--- src/rtl/single_ttc_decoder.sv ---
`timescale 1ns/1ps
`default_nettype none
// ============================================================================
// Module   : single_ttc_decoder
// Brief    : 3-symbol TTC frame decoder with local BCID/EVID counters.
// Revision : 1.0 - initial release
// ============================================================================
module single_ttc_decoder #(
    parameter int BC_MAX = 3563
) (
    input  logic        clk_40,
    input  logic        rst_40,
    input  logic [1:0]  encode_ttc,
    output logic        trigger,
    output logic        bc_reset,
    output logic        event_reset,
    output logic        master_reset,
    output logic        frame_err,
    output logic [11:0] bcid,
    output logic [11:0] evid,
    output logic        fpga_bcr
);

    typedef enum logic [1:0] {
        ST_IDLE = 2'd0,
        ST_PAY1 = 2'd1,
        ST_PAY2 = 2'd2
    } state_t;

    localparam logic [1:0]  C_SYM_START = 2'b11;
    localparam logic [11:0] C_BC_MAX    = 12'(BC_MAX);

    state_t     r_state;
    state_t     w_state_next;
    logic       w_frame_done;
    logic       w_empty_frame;
    logic [1:0] r_s1;

    always_ff @(posedge clk_40 or posedge rst_40) begin
        if (rst_40) begin
            r_state <= ST_IDLE;
        end else begin
            r_state <= w_state_next;
        end
    end

    // Only IDLE looks for a start symbol; payload slots take whatever arrives.
    always_comb begin
        w_state_next = r_state;
        w_frame_done = 1'b0;
        case (r_state)
            ST_IDLE: begin
                if (encode_ttc == C_SYM_START) begin
                    w_state_next = ST_PAY1;
                end
            end
            ST_PAY1: begin
                w_state_next = ST_PAY2;
            end
            ST_PAY2: begin
                w_state_next = ST_IDLE;
                w_frame_done = 1'b1;
            end
            default: begin
                w_state_next = ST_IDLE;
            end
        endcase
    end

    assign w_empty_frame = (r_s1 == 2'b00) && (encode_ttc == 2'b00);

    always_ff @(posedge clk_40 or posedge rst_40) begin
        if (rst_40) begin
            r_s1 <= 2'b00;
        end else if (r_state == ST_PAY1) begin
            r_s1 <= encode_ttc;
        end
    end

    // S2 is consumed directly from the input on the frame's last edge.
    always_ff @(posedge clk_40 or posedge rst_40) begin
        if (rst_40) begin
            trigger      <= 1'b0;
            bc_reset     <= 1'b0;
            event_reset  <= 1'b0;
            master_reset <= 1'b0;
            frame_err    <= 1'b0;
        end else begin
            trigger      <= w_frame_done & r_s1[1];
            bc_reset     <= w_frame_done & r_s1[0];
            event_reset  <= w_frame_done & encode_ttc[1];
            master_reset <= w_frame_done & encode_ttc[0];
            frame_err    <= w_frame_done & w_empty_frame;
        end
    end

    always_ff @(posedge clk_40 or posedge rst_40) begin
        if (rst_40) begin
            bcid <= 12'd0;
        end else if (bc_reset || master_reset || (bcid == C_BC_MAX)) begin
            bcid <= 12'd0;
        end else begin
            bcid <= bcid + 12'd1;
        end
    end

    // A reset command wins over a trigger in the same cycle.
    always_ff @(posedge clk_40 or posedge rst_40) begin
        if (rst_40) begin
            evid <= 12'd0;
        end else if (event_reset || master_reset) begin
            evid <= 12'd0;
        end else if (trigger) begin
            evid <= evid + 12'd1;
        end
    end

    assign fpga_bcr = (bcid == C_BC_MAX);

endmodule
`default_nettype wire

--- config.mk ---
export PLATFORM = ihp-sg13g2
export DESIGN_NAME = single_ttc_decoder
export DESIGN_NICKNAME = d
export VERILOG_FILES = /design/src/rtl/single_ttc_decoder.sv
export SDC_FILE = /design/constraint.sdc
export NUM_CORES = 1
export LEC_CHECK = 0
export BUFFER_PORTS_ARGS = -buffer_cell sg13g2_buf_2
export CAP_MARGIN = 20
export CORE_UTILIZATION = 25
export DETAILED_ROUTE_END_ITERATION = 7
export PLACE_DENSITY = 0.48
export SETUP_SLACK_MARGIN = 0.05
export SLEW_MARGIN = 20
export SYNTH_ARGS = -nofsm -noshare
export SYNTH_HDL_FRONTEND = slang
export SYNTH_SLANG_ARGS = --single-unit
--- constraint.sdc ---
create_clock -name clk_40 -period 1.3 [get_ports clk_40]
set_input_delay 0.26 -clock clk_40 [delete_from_list [all_inputs] [get_ports clk_40]]
set_output_delay 0.26 -clock clk_40 [all_outputs]
set_load 0.03 [all_outputs]
==> flow_metrics.env, run 1 <==
export IMPL_slowest_delay_ns=0.20
export IMPL_ys_seq_area_share_pct=60.37
export IMPL_maxCapViolCount=0
export IMPL_drt_vias_per_instance=5.363
export IMPL_syn_nets=142
export IMPL_ioPinCount=34
export IMPL_arrival_ns=0.96
export IMPL_area_growth_syn_to_layout_pct=25.20
export IMPL_clk_path_buf_depth=2
export IMPL_seq_area_um2=1624
export IMPL_cts_tree="done"
export IMPL_path_cells="and4_2 > nand4_1 > nor2_1 > buf_2"
export IMPL_clock_skew_ns=0.004186
export IMPL_netlist_area_um2=2678
export IMPL_tns_ns=0
export IMPL_firstDrtPassIters=4
export IMPL_finalHoldViolations=0
export IMPL_outcome="complete, no violations"
export IMPL_core_area_um2=10530
export IMPL_synth_main_ff_cell="dfrbpq_1"
export IMPL_grt_max_degree=9
export IMPL_ir_drop_mv=6.146
export IMPL_fill_cells=714
export IMPL_finalSetupViolCount=0
export IMPL_worst_setup_path_type="flip-flop to output pin"
export IMPL_yosysUniqueCellTypes=20
export IMPL_whs_ns=0.2056
export IMPL_die_area_um2=19180
export IMPL_ant_nets=0
export IMPL_io_buffers=33
export IMPL_clk_latency_ns=0.22
export IMPL_grtUsageTotal_pct=3.828
export IMPL_startpoint_type="flip-flop"
export IMPL_multiInputGateArea_um2=976.1
export IMPL_slew_headroom_pct=89.10
export IMPL_cp_max_fo=4
export IMPL_grt_use_metal2_pct=9.650
export IMPL_metal3_usage_pct=6.097
export IMPL_fmax_mhz=822.3
export IMPL_cts_root_buffer="buf_4"
export IMPL_wirelength_um=4983
export IMPL_finalMaxSlewViolations=0
export IMPL_cts_sinks=33
export IMPL_num_rows=27
export IMPL_path_clk_slew_ns=0.04
export IMPL_layout_drive_gt1_share_pct=24.06
export IMPL_synthCells=138
export IMPL_hpwlAfterDp_um=3390
export IMPL_crit_slowest_cell="dfrbpq_2"
export IMPL_cellLeakagePower_nw=460.1
export IMPL_worstPathRequired_ns=1.04
export IMPL_grtUsagemetal4_pct=0
export IMPL_yosysWarnings=1
export IMPL_route_detailed_drc=0
export IMPL_rsz0062_at_grt="yes"
export IMPL_grt_pass1_wl_um=7740
export IMPL_critPathCaptureType="output pin"
export IMPL_hold_path_class="primary input to flip-flop"
export IMPL_n_antenna_cell=0
export IMPL_overflow=0
export IMPL_start_util_pct=25.43
export IMPL_powerDensity_nw_per_um2=752.4
export IMPL_place_gp_congestion=0.4738
export IMPL_grt_busiest_layer="Metal2"
export IMPL_fp_dieW_um=138.5
export IMPL_die_height_um=138.5
export IMPL_post_synth_cell_area_avg_um2=19.41
export IMPL_min_period_ns=1.216
export IMPL_vias=1137
export IMPL_finalPower_mw=2.523
export IMPL_cts_max_level=3
export IMPL_ctsHoldBuffers=0
export IMPL_tap_cells=0
export IMPL_nNetsFinal=211
export IMPL_drv_fanout=0
export IMPL_tightest_slew_ns=0.2733
export IMPL_routedWlPerCell_um=23.50
export IMPL_finalCritPeriodShare_pct=93.54
export IMPL_antenna_found_initial=0
export IMPL_synth_ff_latch_count=33
export IMPL_drt_iter0_drc=35
export IMPL_first_global_vias=1202
export IMPL_cts_buffers=9
-- layer usage --
metal | up-vias | wire length (um) | share of wire (%)
Metal4 | 0 | 51 | 1.0
Metal1 | 627 | - | -
Metal2 | 504 | 2759 | 55
Metal3 | 6 | 2173 | 44
Metal5 | - | 0 | 0
-- sequential cells by signal, summed over array words and instances, names as in the netlist --
name	flops
bcid	12
evid	12
r_s1	2
r_state	2
bc_reset	1
event_reset	1
frame_err	1
master_reset	1
trigger	1
-- layout by cell type, fill, tap and decap left out, drive strengths merged, types with 3 or more instances in the layout --
cell,Yosys,routed
inv,7,14
xnor2,11,11
and4,3,3
nand2,4,4
and2,7,7
buf,4,71
xor2,12,12
dfrbpq,33,33
nand4,8,8
nor4,4,4
nor2,29,29
nand3,8,8
-- cell families after synthesis --
logic type	Yosys count	share of synthesized area [%]
simple gates	68	22.29
buf+inv	11	3.184
xor+xnor	23	12.47
compound gates	1	0.3388
mux	2	1.355
flops	33	60.37
-- cell usage after synthesis (all sizes together), types with 3 or more instances --
| master | count | share of area [%] |
|---|---|---|
| and2 | 7 | 2.4 |
| and4 | 3 | 1.7 |
| buf | 4 | 1.8 |
| dfrbpq | 33 | 60 |
| inv | 7 | 1.4 |
| nand2 | 4 | 1.1 |
| nand3 | 8 | 2.7 |
| nand4 | 8 | 3.3 |
| nor2 | 29 | 7.9 |
| nor4 | 4 | 1.6 |
| xnor2 | 11 | 6.0 |
| xor2 | 12 | 6.5 |
-- critical path: cells and delay by family, from the launching register on --
family	cells	cell delay [ns]
flip-flops	1	0.20
buffers and inverters	1	0.13
AND/OR/NAND/NOR	3	0.40
-- final timing paths --
path | cells past startpoint | from | to | slack [ns]
worst max register to register | 11 | bcid[5]$_DFF_PP0_ | bcid[8]$_DFF_PP0_ | 0.10
min in group asynchronous | 2 | rst_40 | r_s1[0]$_DFFE_PP0P_ | 0.43
worst max-delay path | 4 | bcid[6]$_DFF_PP0_ | fpga_bcr | 0.08
worst min register to register | 1 | r_s1[0]$_DFFE_PP0P_ | bc_reset$_DFF_PP0_ | 0.28
max in group asynchronous | 4 | rst_40 | r_state[1]$_DFFE_PP0P_ | 0.62
worst min-delay path | 2 | encode_ttc[1] | event_reset$_DFF_PP0_ | 0.21
-- final cells by class --
class,instances,share of cell area [%]
Clock inverter,7,1.136
Multi-Input combinational cell,94,29.11
Sequential cell,33,48.43
Inverter,7,1.136
Timing Repair Buffer,62,16.29
Clock buffer,9,3.896
-- power breakdown --
part | internal [mW] | total [mW] | switching, mW
combinational | 0.150 | 0.375 | 0.225
sequential | 1.54 | 1.61 | 0.0743
clock | 0.270 | 0.537 | 0.266
total | 1.96 | 2.52 | 0.566
-- per-stage QoR --
| step | worst slack, ns | instances | util, % | area (um^2) |
|---|---|---|---|---|
| floorplan | 0.1468 | 138 | - | 2678 |
| global placement | 0.2095 | 179 | 28.98 | 3052 |
| detailed placement | 0.1803 | 179 | 28.98 | 3052 |
| CTS | 0.05593 | 198 | 30.85 | 3250 |
| global route | -0.006851 | 212 | 31.83 | 3353 |
| finish | 0.08397 | 212 | 31.83 | 3353 |
-- repair_timing --
item	CTS	global route
gates resized for setup	4	1
setup buffers	3	15
setup endpoints to repair	1	9
pin swaps	3	5
Note: power is estimated with default switching activity, not from simulation.
==> run 2: changes to the inputs <==
--- a/config.mk
+++ b/config.mk
@@ -7,9 +7,11 @@
 export LEC_CHECK = 0
 export BUFFER_PORTS_ARGS = -buffer_cell sg13g2_buf_2
 export CAP_MARGIN = 20
-export CORE_UTILIZATION = 25
+export CORE_MARGIN = 20
+export CORE_UTILIZATION = 53
 export DETAILED_ROUTE_END_ITERATION = 7
-export PLACE_DENSITY = 0.48
+export MAX_ROUTING_LAYER = Metal4
+export PLACE_DENSITY = 0.85
 export SETUP_SLACK_MARGIN = 0.05
 export SLEW_MARGIN = 20
 export SYNTH_ARGS = -nofsm -noshare
==> run 2 against run 1 <==
- largest power group unchanged
- maximum frequency grew 1.6%
- largest cell class unchanged
- clock power shrank 4%
- count of clock-buffer cells in the layout is the same
==> flow_metrics.env, run 2 (synthesis results as in run 1) <==
export IMPL_outcome="complete, no violations"
export IMPL_place_inst=177
export IMPL_hold_start="encode_ttc[1]"
export IMPL_crit_buf_inv=1
export IMPL_wirelength_um=4509
export IMPL_hpwlAfterDp_um=3443
export IMPL_n_antenna_cell=0
export IMPL_grt_pass1_wl_um=7077
export IMPL_critPathCaptureType="output pin"
export IMPL_powerDensity_nw_per_um2=763.6
export IMPL_fp_dieW_um=111.1
export IMPL_finalSetupViolCount=0
export IMPL_seqPwrFrac_pct=65.3
export IMPL_crit_slowest_cell="and4_2"
export IMPL_worstPathRequired_ns=1.04
export IMPL_p_sw_share_pct=21.83
export IMPL_slowest_delay_ns=0.21
export IMPL_cp_max_fo=4
export IMPL_power_switching_mw=0.5411
export IMPL_drv_fanout=0
export IMPL_postLayoutCellArea_um2=3246
export IMPL_finalHoldViolations=0
export IMPL_path_cells="and4_2 > nand4_1 > nor2_1 > buf_2"
export IMPL_ant_nets=0
export IMPL_ir_drop_mv=5.958
export IMPL_core_area_um2=4801
export IMPL_min_period_ns=1.196
export IMPL_utilization_pct=67.61
export IMPL_routedWlPerCell_um=22.32
export IMPL_wl_metal2_um=2653
export IMPL_grtUsageTotal_pct=7.343
export IMPL_cts_max_level=3
export IMPL_ioPinCount=34
export IMPL_p_int_mw=1.937
export IMPL_clk_path_buf_depth=2
export IMPL_vias=1128
export IMPL_fill_cells=238
export IMPL_firstDrtPassIters=4
export IMPL_first_global_vias=1141
export IMPL_cp_startpoint="bcid[7]$_DFF_PP0_"
export IMPL_cellLeakagePower_nw=114.8
export IMPL_die_area_um2=12340
export IMPL_cts_sinks=33
export IMPL_finalCritPeriodShare_pct=92.03
export IMPL_path_clk_slew_ns=0.04
export IMPL_place_gp_congestion=0.6170
export IMPL_tns_ns=0
export IMPL_reg_top3="bcid (12), evid (12)"
export IMPL_layout_common_cells="34 x buf_2, 29 x nor2_1, 29 x dfrbpq_1, 18 x buf_1, 14 x inv_1"
export IMPL_final_common_cell="buf_2"
export IMPL_startpoint_type="flip-flop"
export IMPL_io_buffers=33
export IMPL_r2r_start="bcid[7]$_DFF_PP0_"
export IMPL_r2r_slack_ns=0.18
export IMPL_tap_cells=0
export IMPL_metal4_length_um=45
export IMPL_pwr_share_comb_pct=13.8
export IMPL_clk_latency_ns=0.21
export IMPL_start_util_pct=55.78
export IMPL_cts_root_buffer="buf_4"
export IMPL_layout_cells_non_filler=202
export IMPL_slew_headroom_pct=89.24
export IMPL_num_rows=18
export IMPL_route_detailed_drc=0
export IMPL_clock_skew_ns=0.004539
export IMPL_nNetsFinal=201
export IMPL_drt_iter0_drc=34
export IMPL_arrival_ns=0.94
export IMPL_fmax_mhz=835.8
export IMPL_maxCapViolCount=0
export IMPL_wl_metal3_um=1810
export IMPL_area_growth_syn_to_layout_pct=21.21
export IMPL_die_height_um=111.1
export IMPL_hold_path_class="primary input to flip-flop"
export IMPL_rsz0062_at_grt="yes"
export IMPL_overflow=0
export IMPL_ctsHoldBuffers=0
export IMPL_worst_setup_path_type="flip-flop to output pin"
export IMPL_tightest_slew_ns=0.2698
export IMPL_cts_tree="done"
export IMPL_layout_drive_gt1_share_pct=23.76
export IMPL_grt_max_degree=9
export IMPL_finalMaxSlewViolations=0
export IMPL_cts_buffers=9
export IMPL_drt_vias_per_instance=5.584
export IMPL_antenna_found_initial=0
export IMPL_crit_family="simple AND/OR/NAND/NOR gates"
export IMPL_postPlaceCellArea_um2=3003
export IMPL_clkPwrFrac_pct=20.9
==> run 2: cell type report <==
cell class	count	area, um^2	share of cell area (%)
multi-input combinational	94	976.1	30.07
clock buffer	9	130.6	4.025
inverter	7	38.10	1.174
clock inverter	7	38.10	1.174
sequential	33	1624	50.03
timing repair buffer	52	439.1	13.53
==> run 2: routing by layer <==
layer | up-vias | share of wire (%) | GRT usage, %
Metal5 | - | 0 | -
Metal4 | 0 | 1.0 | 0
Metal3 | 8 | 40 | 7.564
Metal2 | 515 | 59 | 14.39
Metal1 | 605 | - | -
==> run 2: metrics by stage <==
step	hold WS [ns]	setup slack, ns	total power, mW
4_1_cts	0.2074	0.05258	2.490
6_report	0.2143	0.1036	2.479
5_1_grt	0.2039	0.008955	2.577
3_3_place_gp	0.2583	0.2324	1.960
3_5_place_dp	0.2632	0.1834	1.976
2_1_floorplan	0.2461	0.1468	1.851
==> run 2: worst min-delay path, delay by kind of cell <==
kind	cells	cell delay (ns)
simple gates	1	0.03
buf+inv	2	0.10
==> run 2: power by group through the flow <==
stage | clock, mW | sequential (mW) | combinational [mW]
floorplan | 0 | 1.71 | 0.140
global placement | 0 | 1.63 | 0.331
detailed placement | 0 | 1.64 | 0.340
CTS | 0.527 | 1.62 | 0.342
global route | 0.576 | 1.63 | 0.370
finish | 0.518 | 1.62 | 0.341
==> run 2: repair_timing <==
item                       4_1_cts  5_1_grt
resized for setup                4        1
hold endpoints to repair         0        0
cloned                           0        0
setup buffers                    2        7
pin swaps                        1        2
setup endpoints to repair        1        9
==> run 2: path summary, 6_finish.rpt <==
kind / cells after the start / end
worst max-delay path: 4 / fpga_bcr
worst min-delay path: 3 / r_state[0]$_DFFE_PP0P_
worst max register to register: 7 / bcid[5]$_DFF_PP0_
worst min register to register: 1 / r_state[0]$_DFFE_PP0P_
max in group asynchronous: 3 / bcid[6]$_DFF_PP0_
min in group asynchronous: 2 / evid[0]$_DFFE_PP0P_
